### src/rtl/image_frame_ctrl.sv
// Frame-accurate capture gate between an image source and the downstream path.
// Optional frame geometry checker enabled by defining FRAME_GEOM_CHECK_EN.
module image_frame_ctrl #(
    parameter logic [11:0] ROW_NUM = 12'd256,
    parameter logic [11:0] COL_NUM = 12'd256,
    parameter int          FCNT_W  = 16
) (
    input  logic              im_pclk,
    input  logic              rst,
    input  logic              cmd_start,
    input  logic              cmd_stop,
    input  logic              cmd_mode,
    input  logic [FCNT_W-1:0] cmd_nframes,
    input  logic              in_vsync,
    input  logic              in_hsync,
    input  logic              in_valid,
    input  logic [7:0]        in_dout,
    output logic              out_vsync,
    output logic              out_hsync,
    output logic              out_valid,
    output logic [7:0]        out_dout,
    output logic              busy,
    output logic              frame_done,
    output logic [FCNT_W-1:0] frame_cnt,
    output logic              geom_err
);

    typedef enum logic [1:0] {
        IDLE    = 2'd0,
        ARM     = 2'd1,
        CAPTURE = 2'd2
    } state_t;

    state_t            state;
    logic              vsync_prev;
    logic              stop_pending;
    logic              mode_q;
    logic [FCNT_W-1:0] nframes_q;

    logic              frame_start;
    logic              frame_end;
    logic              start_ok;
    logic              forward;
    logic              last_frame;
    logic [FCNT_W-1:0] cnt_next;

    assign frame_start = vsync_prev & ~in_vsync;
    assign frame_end   = ~vsync_prev & in_vsync;
    assign start_ok    = cmd_start & ~(cmd_mode & (cmd_nframes == '0));
    assign cnt_next    = frame_cnt + FCNT_W'(1);
    assign last_frame  = stop_pending | cmd_stop | (mode_q & (cnt_next == nframes_q));

    // Forwarding begins on the frame-start cycle itself, so ARM passes that one cycle through
    assign forward = (state == CAPTURE) | ((state == ARM) & frame_start & ~cmd_stop);

    always_ff @(posedge im_pclk) begin
        if (rst) begin
            state        <= IDLE;
            vsync_prev   <= 1'b0;
            stop_pending <= 1'b0;
            mode_q       <= 1'b0;
            nframes_q    <= '0;
            out_vsync    <= 1'b1;
            out_hsync    <= 1'b1;
            out_valid    <= 1'b0;
            out_dout     <= 8'd0;
            busy         <= 1'b0;
            frame_done   <= 1'b0;
            frame_cnt    <= '0;
        end else begin
            vsync_prev <= in_vsync;
            frame_done <= 1'b0;

            if (forward) begin
                out_vsync <= in_vsync;
                out_hsync <= in_hsync;
                out_valid <= in_valid;
                out_dout  <= in_dout;
            end else begin
                out_vsync <= 1'b1;
                out_hsync <= 1'b1;
                out_valid <= 1'b0;
            end

            case (state)
                IDLE: begin
                    if (start_ok) begin
                        state        <= ARM;
                        busy         <= 1'b1;
                        mode_q       <= cmd_mode;
                        nframes_q    <= cmd_nframes;
                        frame_cnt    <= '0;
                        stop_pending <= 1'b0;
                    end
                end
                ARM: begin
                    if (cmd_stop) begin
                        state <= IDLE;
                        busy  <= 1'b0;
                    end else if (frame_start) begin
                        state <= CAPTURE;
                    end
                end
                CAPTURE: begin
                    if (cmd_stop) begin
                        stop_pending <= 1'b1;
                    end
                    if (frame_end) begin
                        frame_done <= 1'b1;
                        frame_cnt  <= cnt_next;
                        if (last_frame) begin
                            state <= IDLE;
                            busy  <= 1'b0;
                        end
                    end
                end
                default: begin
                    state <= IDLE;
                    busy  <= 1'b0;
                end
            endcase
        end
    end

`ifdef FRAME_GEOM_CHECK_EN
    logic        valid_prev;
    logic        line_err;
    logic [11:0] pix_cnt;
    logic [11:0] line_cnt;
    logic        valid_rise;
    logic        line_end_bad;

    assign valid_rise   = in_valid & ~valid_prev;
    assign line_end_bad = valid_prev & ~in_valid & (pix_cnt != COL_NUM);

    // Counts are pixels/lines seen so far; a line opening on the frame-start cycle still counts
    always_ff @(posedge im_pclk) begin
        if (rst) begin
            valid_prev <= 1'b0;
            line_err   <= 1'b0;
            pix_cnt    <= 12'd0;
            line_cnt   <= 12'd0;
            geom_err   <= 1'b0;
        end else begin
            valid_prev <= in_valid;
            geom_err   <= 1'b0;

            if (frame_start) begin
                pix_cnt  <= valid_rise ? 12'd1 : 12'd0;
                line_cnt <= valid_rise ? 12'd1 : 12'd0;
                line_err <= 1'b0;
            end else begin
                if (valid_rise) begin
                    pix_cnt <= 12'd1;
                    if (line_cnt != 12'hFFF) begin
                        line_cnt <= line_cnt + 12'd1;
                    end
                end else if (in_valid && pix_cnt != 12'hFFF) begin
                    pix_cnt <= pix_cnt + 12'd1;
                end
                if (line_end_bad) begin
                    line_err <= 1'b1;
                end
            end

            if (state == CAPTURE && frame_end) begin
                geom_err <= line_err | line_end_bad | (line_cnt != ROW_NUM);
            end
        end
    end
`else
    logic unused_geom_params;
    assign unused_geom_params = ^{ROW_NUM, COL_NUM};
    assign geom_err = 1'b0;
`endif

endmodule
### config.mk
export PLATFORM = ihp-sg13g2
export DESIGN_NAME = image_frame_ctrl
export DESIGN_NICKNAME = d
export VERILOG_FILES = /design/src/rtl/image_frame_ctrl.sv
export SDC_FILE = /design/constraint.sdc
export NUM_CORES = 1
export LEC_CHECK = 0
export BUFFER_PORTS_ARGS = -buffer_cell sg13g2_buf_4
export CORE_ASPECT_RATIO = 0.6
export CORE_UTILIZATION = 56
export DETAILED_ROUTE_END_ITERATION = 12
export PLACE_DENSITY = 0.82
export SYNTH_ARGS = -nofsm -noshare
export SYNTH_HDL_FRONTEND = slang
export SYNTH_SLANG_ARGS = --single-unit
### constraint.sdc
create_clock -name im_pclk -period 1.67 [get_ports im_pclk]
set_input_delay 0 -clock im_pclk [delete_from_list [all_inputs] [get_ports im_pclk]]
set_output_delay 0 -clock im_pclk [all_outputs]
set_load 0.02 [all_outputs]
==> flow_summary_export.csv, run 1 <==
group,metric,value,unit
power,ir_drop_worst_case_vdd,7307,uV
synth,synth.yosys.warnings,1,
critical_path,worst-setup-path-type,"reg2reg",
grt,grt_overflow_total,0,
routing,wl_metal4,578,um
routing,detail_route.wirelength.metal2,6089,um
routing,detailedRoute.firstIterationViolations,311,
floorplan,top_level_ports,62,
routing,drc,0,
floorplan,core_footprint,9032,um2
timing,max_slew.worst_pin.slew,0.3894,ns
routing,detail_route.wirelength,12370,um
timing,period_minus_slack,1.617,ns
floorplan,n_tap_cell,0,
cells_and_area,final_cell_count_no_fill,529,
cts,cts_buffer_depth,2,
cells_and_area,fillerInstances,377,
floorplan,starting_density,0.5908,
cells_and_area,layout.cells.most_common,"sg13g2_buf_4",
synth,post-synth-top-area-cell,"sg13g2_dfrbpq_1",
synth,synth_area,5336,um2
timing,max_freq,618.4,MHz
timing,drv_fanout,0,
timing,hold_violations,0,
cts,clkSlewWorstSetupHoldPaths,0.05,ns
cts,numCtsBuffers,9,
floorplan,die_height,110.6,um
timing,finClkSkew,0.008202,ns
placement,numPortBuffers,60,
synth,seq_total_area_yosys,0.4590,
routing,wl_per_cell,23.38,um
cts,tritoncts,"done",
cells_and_area,layout.nets,557,
timing,period_share,0.9684,
synth,synth_xor_area_frac,0.05168,
cells_and_area,post_route_cells_drive_above_1_share,0.1701,
grt,antenna_found_initial,0,
cts,cts_root_buf,"sg13g2_buf_4",
grt,grt_pass1_vias,2996,
critical_path,crit_required,1.77,ns
critical_path,worstPathCellList,"nand4_1 -> or2_2 -> or3_1 -> a221oi_1 -> nand4_1 -> o21ai_1 -> a221oi_1",
power,p_leak,152.9,nW
critical_path,slowest_stage,"sg13g2_or2_2",
cts,worstSkewPairLatency,0.24,ns
critical_path,start_kind,"register",
routing,antenna_left,0,
floorplan,num_rows,19,
synth,postSynthRegisterBits,50,
job,max_cap_viol_count,0,
timing,timing.slew.headroom,0.8447,
routing,metal3WireLength,5608,um
synth,mapped_cells,355,
routing,drt-vias-per-instance,5.654,
critical_path,worst_setup_path_end_kind,"register",
synth,synth.mux.area_fraction,0.01360,
critical_path,critical-path-max-stage-delay,0.25,ns
floorplan,die_width,161.0,um
outcome,run_status,"finished clean",
grt,grt_start_max_net_pins,9,
cells_and_area,areaGrowthSynthToFinish,38.05,%
synth,synthesis.area_per_instance,15.03,um2
synth,netlist_top_cells_area,"sg13g2_dfrbpq_1 46%, sg13g2_nand2_1 8.4%, sg13g2_a21oi_1 7.8%, sg13g2_xnor2_1 4.1%, sg13g2_o21ai_1 4.1%",
synth,yosys.area.top_type_share,0.4590,
timing,worst_hold_margin,0.1234,ns
placement,hpwlAfterDp,9307,um
cells_and_area,final_cell_mix,"70 x sg13g2_buf_4, 62 x sg13g2_nand2_1, 50 x sg13g2_tiehi",
timing,timing.setup.tns,0,ns
synth,synth_compound_gate_area_share,0.1356,
critical_path,worst-path-max-fanout,8,
synth,netlist-cell-type-count,32,
critical_path,timing.critical_path.arrival,1.72,ns
synth,synthSimpleGateAreaFrac,0.2934,
cells_and_area,n_antenna_cell,0,
routing,top_layer_used,"Metal5",
timing,setup-violations-final,0,
synth,synth_comb_area_leader,"simple AND/OR/NAND/NOR gates",
routing,firstDrtPassIters,4,
cts,cts-htree-levels,3,
critical_path,crit_buf_inv,0,
critical_path,timing.critical_path.max_delay_family,"simple AND/OR/NAND/NOR gates",
placement,routabilityCongestion,0.5031,
timing,final_count_of_pins_violating_max_slew,0,
power,power_per_standard_cell_area,347.1,nW/um2
worst_hold_path,min-delay-path-class,"in2reg",
cts,tritoncts_num_sinks,50,
placement,post-place-cells,476,
floorplan,die_area,17810,um2
routing,detailroute.via_count,2991,
grt,wire_length_of_the_first_global_routing_pass,19010,um
grt,globalRouteTotalUtil,0.09316,
cells by family after synthesis:
kind of cell / after synthesis
DFF: 50
and+or+nand+nor: 176
xor gates and xnor gates: 19
buffers and inverters: 27
other: 2
AOI/OAI and AO/OA: 77
muxes: 4
stage by stage:
step	total power [mW]	util	area [um2]	worst slack, ns
2_1_floorplan	1.923	-	5692	0.09722
3_3_place_gp	2.037	0.7308	6601	0.1276
3_5_place_dp	2.045	0.7308	6601	0.01524
4_1_cts	2.563	0.8031	7254	0.003815
5_1_grt	2.656	0.8156	7366	-0.06515
6_report	2.557	0.8156	7366	0.05284
cell usage after synthesis, drive strengths merged:
master,instances
nor2,30
a21oi,46
xnor2,15
nand3b,10
a21o,1
dfrbpq,50
nand4,9
nor3,9
or3,3
mux2,4
inv,9
nor4,6
o21ai,24
a221oi,3
nand2b,8
a22oi,3
buf,18
or2,4
nand3,10
nand2,62
xor2,4
and4,4
tielo,1
tiehi,1
nor2b,11
and2,7
and3,3
registers in the layout (all words and copies together), names as in the netlist, 2 cells and up:
register and cells:
nframes_q 16, state 2, out_dout 8, frame_cnt 16
final timing paths:
check,start,to,slack [ns],cells past startpoint
worst min-delay path,cmd_start,nframes_q[5]$_SDFFE_PP0P_,0.12,5
worst max-delay path,frame_cnt[6]$_SDFFE_PP0P_,state[1]$_SDFFE_PP0P_,0.05,7
worst min register to register,out_dout[6]$_SDFFE_PP0P_,out_dout[6]$_SDFFE_PP0P_,0.30,2
worst max register to register,frame_cnt[6]$_SDFFE_PP0P_,state[1]$_SDFFE_PP0P_,0.05,7
timing repair:
item | CTS | global route
setup buffers | 0 | 8
hold buffers | 30 | 0
endpoints found under the setup margin | 0 | 30
gates resized for setup | 0 | 13
hold endpoints to repair | 32 | 0
where the power goes:
group          internal (mW)  switching (mW)
sequential              1.68          0.0342
combinational          0.178           0.186
clock                  0.210           0.268
total                   2.07           0.488
worst register-to-register path, stage delays in order (launching register included):
cell	delay, ns
sg13g2_dfrbpq_2	0.24
sg13g2_nand4_1	0.24
sg13g2_or2_2	0.25
sg13g2_or3_1	0.18
sg13g2_a221oi_1	0.16
sg13g2_nand4_1	0.12
sg13g2_o21ai_1	0.18
sg13g2_a221oi_1	0.12
cell type report:
type	count	area [um2]	share of cell area
Multi-Input combinational cell	276	2671	0.3626
Sequential cell	50	2462	0.3342
Timing Repair Buffer	128	1651	0.2241
Tie cell	51	370.1	0.05025
Clock buffer	9	130.6	0.01773
Inverter	9	48.99	0.006650
Clock inverter	6	32.66	0.004433
per-layer routing:
layer / vias up / global-route usage
Metal4: 6 / 0.0007734
Metal3: 121 / 0.1556
Metal2: 1310 / 0.2245
Metal5: - / 0
Metal1: 1554 / -
(Power assumes the default switching activity.)
==> run 2, diff against run 1 <==
--- a/config.mk
+++ b/config.mk
@@ -6,10 +6,13 @@
 export NUM_CORES = 1
 export LEC_CHECK = 0
 export BUFFER_PORTS_ARGS = -buffer_cell sg13g2_buf_4
+export CELL_PAD_IN_SITES_DETAIL_PLACEMENT = 0
+export CELL_PAD_IN_SITES_GLOBAL_PLACEMENT = 2
 export CORE_ASPECT_RATIO = 0.6
-export CORE_UTILIZATION = 56
+export CORE_UTILIZATION = 36
 export DETAILED_ROUTE_END_ITERATION = 12
-export PLACE_DENSITY = 0.82
+export PLACE_DENSITY_LB_ADDON = 0.1
+export REMOVE_ABC_BUFFERS = 1
 export SYNTH_ARGS = -nofsm -noshare
 export SYNTH_HDL_FRONTEND = slang
 export SYNTH_SLANG_ARGS = --single-unit
==> flow_summary_export.csv, run 2 (same netlist as run 1, synthesis figures left out) <==
group,metric,value,unit
critical_path,worst-setup-path-type,"reg2reg",
placement,dp_slack,0.1119,ns
routing,detail_route.wirelength,12840,um
critical_path,crit_required,1.72,ns
grt,grt_overflow_total,0,
cts,cts_buffer_depth,2,
cts,cts_root_buf,"sg13g2_buf_8",
timing,final_count_of_pins_violating_max_slew,0,
routing,wl_metal4,45,um
power,overall_power_consumption,2.834,mW
timing,hold_violations,0,
critical_path,worst_setup_path_end_kind,"register",
cells_and_area,registers_with_the_highest_flip_flop_counts,"frame_cnt: 16 flops, nframes_q: 16 flops, out_dout: 8 flops",
cts,worstSkewPairLatency,0.18,ns
routing,metal3WireLength,6834,um
cells_and_area,layout.nets,563,
routing,drc,0,
outcome,run_status,"finished clean",
power,ir_drop_worst_case_vdd,3266,uV
floorplan,n_tap_cell,0,
placement,routabilityCongestion,0.4985,
cts,clkSlewWorstSetupHoldPaths,0.04,ns
timing,finClkSkew,0.006381,ns
grt,antenna_found_initial,0,
floorplan,die_height,129.3,um
floorplan,top_level_ports,62,
cells_and_area,post-route-util,0.5279,
power,swShare,0.1919,
cts,tritoncts,"done",
routing,drt-vias-per-instance,5.245,
critical_path,start_kind,"register",
floorplan,starting_density,0.3759,
floorplan,num_rows,24,
cells_and_area,areaGrowthSynthToFinish,40.43,%
floorplan,die_width,192.2,um
critical_path,worst-path-max-fanout,7,
job,max_cap_viol_count,0,
timing,drv_fanout,0,
timing,period_share,0.9232,
timing,worst_hold_margin,0.009785,ns
timing,timing.slew.headroom,0.8813,
placement,post-place-cells,486,
power,internal_power,2.290,mW
timing,postLayoutSetupSlackWorst,0.1282,ns
timing,max_freq,648.6,MHz
power,pwr-share-seq,0.607,
cells_and_area,n_antenna_cell,0,
cells_and_area,final_cell_count_no_fill,535,
routing,detailroute.via_count,2806,
grt,wire_length_of_the_first_global_routing_pass,19860,um
cells_and_area,postLayoutCellArea,7493,um2
timing,max_slew.worst_pin.slew,0.2975,ns
worst_hold_path,min-delay-path-class,"in2reg",
cells_and_area,final_cell_mix,"62 x sg13g2_nand2_1, 61 x sg13g2_buf_4, 50 x sg13g2_tiehi",
placement,detailed_place.area,6717,um2
timing,grt_setup_unrepaired,"false",
cells_and_area,layout.cells.most_common,"sg13g2_nand2_1",
routing,detail_route.wirelength.metal2,5954,um
cts,numCtsBuffers,9,
timing,setup-violations-final,0,
cts,cts-htree-levels,3,
routing,firstDrtPassIters,4,
routing,detailedRoute.firstIterationViolations,70,
grt,globalRouteTotalUtil,0.07271,
cts,tritoncts_num_sinks,50,
timing,timing.setup.tns,0,ns
placement,hpwlAfterDp,10190,um
grt,grt_pass1_vias,3098,
cells_and_area,post_route_cells_drive_above_1_share,0.1589,
routing,wl_per_cell,23.99,um
timing,period_minus_slack,1.542,ns
critical_path,timing.critical_path.arrival,1.59,ns
routing,antenna_left,0,
floorplan,die_area,24850,um2
placement,numPortBuffers,60,
power,total_switching_power,543.7,uW
grt,grt_start_max_net_pins,9,
power,p_comb_frac,0.135,
power,p_leak,456.1,nW
floorplan,core_footprint,14200,um2
power,clkPwrFrac,0.258,
power,power_per_standard_cell_area,378.2,nW/um2
==> run 2: cell types whose count changed in the layout (fill, tap and decap cells not counted), sizes merged <==
| cell | change |
|---|---|
| buf | +9 |
| dlygate4sd3 | -3 |
==> run 2: repair_timing <==
action | 4_1_cts | 5_1_grt
resized for setup | 0 | 8
setup buffers | 0 | 7
hold buffers | 26 | 1
endpoints found under the setup margin | 0 | 22
endpoints found under the hold margin | 25 | 1
==> run 2: path summary, 6_finish.rpt <==
| path | endpoint | slack [ns] | start | depth (start not counted) |
|---|---|---|---|---|
| worst max-delay path | state[1]$_SDFFE_PP0P_ | 0.13 | frame_cnt[4]$_SDFFE_PP0P_ | 8 |
| worst min-delay path | nframes_q[7]$_SDFFE_PP0P_ | 0.01 | cmd_nframes[7] | 3 |
| worst max register to register | state[1]$_SDFFE_PP0P_ | 0.13 | frame_cnt[4]$_SDFFE_PP0P_ | 8 |
| worst min register to register | out_dout[6]$_SDFFE_PP0P_ | 0.30 | out_dout[6]$_SDFFE_PP0P_ | 2 |
==> run 2: worst max-delay path, stage by stage (launching register included) <==
cell and delay (ns):
sg13g2_dfrbpq_1 0.26, sg13g2_nand4_1 0.19, sg13g2_buf_1 0.11, sg13g2_nor4_1 0.20, sg13g2_xnor2_1 0.14, sg13g2_a221oi_1 0.11, sg13g2_nand4_1 0.15, sg13g2_o21ai_1 0.15
sg13g2_a221oi_1 0.10
==> run 2: cell type report <==
cell class / count / area [um2]
clock buffers: 9 / 212.3
clock inverters: 6 / 32.66
fillers: 840 / 6702
inverters: 9 / 48.99
multi-input cells: 276 / 2664
flip-flops and latches: 50 / 2451
tie cells: 51 / 370.1
repair buffers: 134 / 1715
==> run 2: layer usage <==
layer | track usage | share of wire | up-vias
Metal3 | 0.1400 | 0.53 | 14
Metal1 | - | - | 1560
Metal4 | 0 | 0.0035 | 0
Metal5 | 0 | 0 | -
Metal2 | 0.1511 | 0.46 | 1232
==> run 2: power groups by stage <==
stage	logic [mW]	registers (mW)	clock network, mW
3_3_place_gp	0.337	1.74	0
3_5_place_dp	0.338	1.74	0
5_1_grt	0.424	1.73	0.797
6_report	0.383	1.72	0.730
4_1_cts	0.377	1.72	0.750
2_1_floorplan	0.162	1.74	0
==> run 3, diff against run 2 <==
--- a/config.mk
+++ b/config.mk
@@ -6,11 +6,12 @@
 export NUM_CORES = 1
 export LEC_CHECK = 0
 export BUFFER_PORTS_ARGS = -buffer_cell sg13g2_buf_4
-export CELL_PAD_IN_SITES_DETAIL_PLACEMENT = 0
+export CELL_PAD_IN_SITES_DETAIL_PLACEMENT = 1
 export CELL_PAD_IN_SITES_GLOBAL_PLACEMENT = 2
 export CORE_ASPECT_RATIO = 0.6
 export CORE_UTILIZATION = 36
 export DETAILED_ROUTE_END_ITERATION = 12
+export HOLD_SLACK_MARGIN = 0.03
 export PLACE_DENSITY_LB_ADDON = 0.1
 export REMOVE_ABC_BUFFERS = 1
 export SYNTH_ARGS = -nofsm -noshare
==> constraint.sdc (replaced) <==
create_clock -name im_pclk -period 1.67 [get_ports im_pclk]
set_input_delay 0.0835 -clock im_pclk [delete_from_list [all_inputs] [get_ports im_pclk]]
set_output_delay 0.0835 -clock im_pclk [all_outputs]
set_load 0.02 [all_outputs]
==> flow_summary_export.csv, run 3 (same netlist as run 1, synthesis figures left out) <==
group,metric,value,unit
outcome,run_status,"finished clean",
floorplan,num_rows,24,
grt,wire_length_of_the_first_global_routing_pass,20570,um
floorplan,starting_density,0.3759,
floorplan,n_tap_cell,0,
routing,antenna_left,0,
timing,setup-violations-final,0,
cells_and_area,layout.nets,537,
routing,firstDrtPassIters,4,
cts,tritoncts,"done",
job,max_cap_viol_count,0,
grt,globalRouteTotalUtil,0.07521,
timing,max_freq,627.4,MHz
floorplan,die_width,192.2,um
cells_and_area,areaGrowthSynthToFinish,31.76,%
cts,worstSkewPairLatency,0.18,ns
timing,worst_hold_margin,0.05260,ns
critical_path,critical-path-max-stage-delay,0.27,ns
placement,numPortBuffers,60,
placement,hpwlAfterDp,11140,um
critical_path,start_kind,"register",
critical_path,worst-path-max-fanout,7,
power,power_per_standard_cell_area,397.9,nW/um2
timing,period_share,0.9545,
routing,drc,0,
cells_and_area,seq_area,2449,um2
grt,antenna_found_initial,0,
routing,detailroute.via_count,2786,
cells_and_area,fillerInstances,1020,
cells_and_area,post_route_cells_drive_above_1_share,0.1611,
timing,hold_violations,0,
floorplan,core_footprint,14200,um2
floorplan,die_area,24850,um2
cells_and_area,registers_with_the_highest_flip_flop_counts,"frame_cnt: 16 flops, nframes_q: 16 flops, out_dout: 8 flops",
cts,tritoncts_num_sinks,50,
critical_path,worst-setup-path-type,"reg2reg",
timing,max_slew.worst_pin.slew,0.2489,ns
cts,cts_root_buf,"sg13g2_buf_8",
routing,wl_metal4,63,um
power,overall_power_consumption,2.797,mW
placement,detailed_place.area,6715,um2
cells_and_area,final_cell_mix,"62 x sg13g2_nand2_1, 62 x sg13g2_buf_4, 50 x sg13g2_dfrbpq_1, 50 x sg13g2_tiehi, 46 x sg13g2_a21oi_1",
critical_path,crit_buf_inv,2,
floorplan,top_level_ports,62,
critical_path,timing.critical_path.arrival,1.64,ns
timing,finClkSkew,0.007754,ns
cells_and_area,multiInputGateArea,2662,um2
power,p_leak,432.9,nW
cells_and_area,postLayoutCellArea,7031,um2
floorplan,die_height,129.3,um
timing,timing.setup.tns,0,ns
grt,grt_pass1_vias,3093,
routing,metal3WireLength,7163,um
critical_path,worst_setup_path_end_kind,"register",
critical_path,worstPathCellList,"nand4_1 -> buf_2 -> buf_1 -> nor3_1 -> xnor2_1 -> nor4_1 -> nand4_1 -> o21ai_1 -> a221oi_1",
cells_and_area,post-route-util,0.4953,
timing,final_count_of_pins_violating_max_slew,0,
routing,detailedRoute.firstIterationViolations,145,
timing,period_minus_slack,1.594,ns
critical_path,slowest_stage,"sg13g2_dfrbpq_1",
timing,timing.slew.headroom,0.9007,
critical_path,timing.critical_path.max_delay_family,"simple AND/OR/NAND/NOR gates",
cells_and_area,n_antenna_cell,0,
timing,drv_fanout,0,
placement,routabilityCongestion,0.5035,
grt,grt_overflow_total,0,
critical_path,crit_top_cell,"sg13g2_nand4_1",
cts,cts_buffer_depth,2,
routing,detail_route.wirelength.metal2,6313,um
routing,wl_per_cell,26.60,um
cts,numCtsBuffers,9,
cts,clkSlewWorstSetupHoldPaths,0.04,ns
routing,drt-vias-per-instance,5.473,
grt,grt_start_max_net_pins,9,
cts,cts-htree-levels,3,
worst_hold_path,min-delay-path-class,"in2reg",
power,ir_drop_worst_case_vdd,6047,uV
routing,detail_route.wirelength,13540,um
critical_path,crit_required,1.72,ns
-- run 3: metal layers --
layer	part of all wire	up-vias	global-route usage
Metal3	0.53	14	0.1415
Metal4	0.0047	0	0
Metal1	-	1515	-
Metal2	0.47	1257	0.1607
Metal5	0	-	0
-- run 3: report_power, final --
part,internal [mW],switching [mW]
clock,0.408,0.336
combinational,0.152,0.183
sequential,1.69,0.0301
-- run 3: cell type report --
cell class	count	area share
Clock buffer	9	0.03019
Tie cell	51	0.05265
Inverter	9	0.006968
Multi-Input combinational cell	276	0.3786
Sequential cell	50	0.3484
Clock inverter	6	0.004645
Timing Repair Buffer	108	0.1786
-- run 3: what timing repair did --
item,4_1_cts,5_1_grt
endpoints found under the setup margin,0,3
setup buffers,0,6
hold buffers,0,0
hold endpoints to repair,0,0
resized for setup,0,3
-- run 3: path summary, 6_finish.rpt --
| check | startpoint | endpoint | slack, ns | depth (start not counted) |
|---|---|---|---|---|
| max | frame_cnt[4]$_SDFFE_PP0P_ | state[1]$_SDFFE_PP0P_ | 0.08 | 9 |
| min | in_valid | out_valid$_SDFF_PP0_ | 0.05 | 2 |
| max reg2reg | frame_cnt[4]$_SDFFE_PP0P_ | state[1]$_SDFFE_PP0P_ | 0.08 | 9 |
| min reg2reg | out_dout[7]$_SDFFE_PP0P_ | out_dout[7]$_SDFFE_PP0P_ | 0.29 | 2 |
-- run 3: metrics by stage --
| stage | std cells | worst slack [ns] |
|---|---|---|
| floorplan | 386 | 0.1083 |
| detailed placement | 488 | 0.09409 |
| CTS | 503 | 0.07071 |
| global placement | 488 | 0.1257 |
| global route | 509 | -0.02546 |
| finish | 509 | 0.07602 |
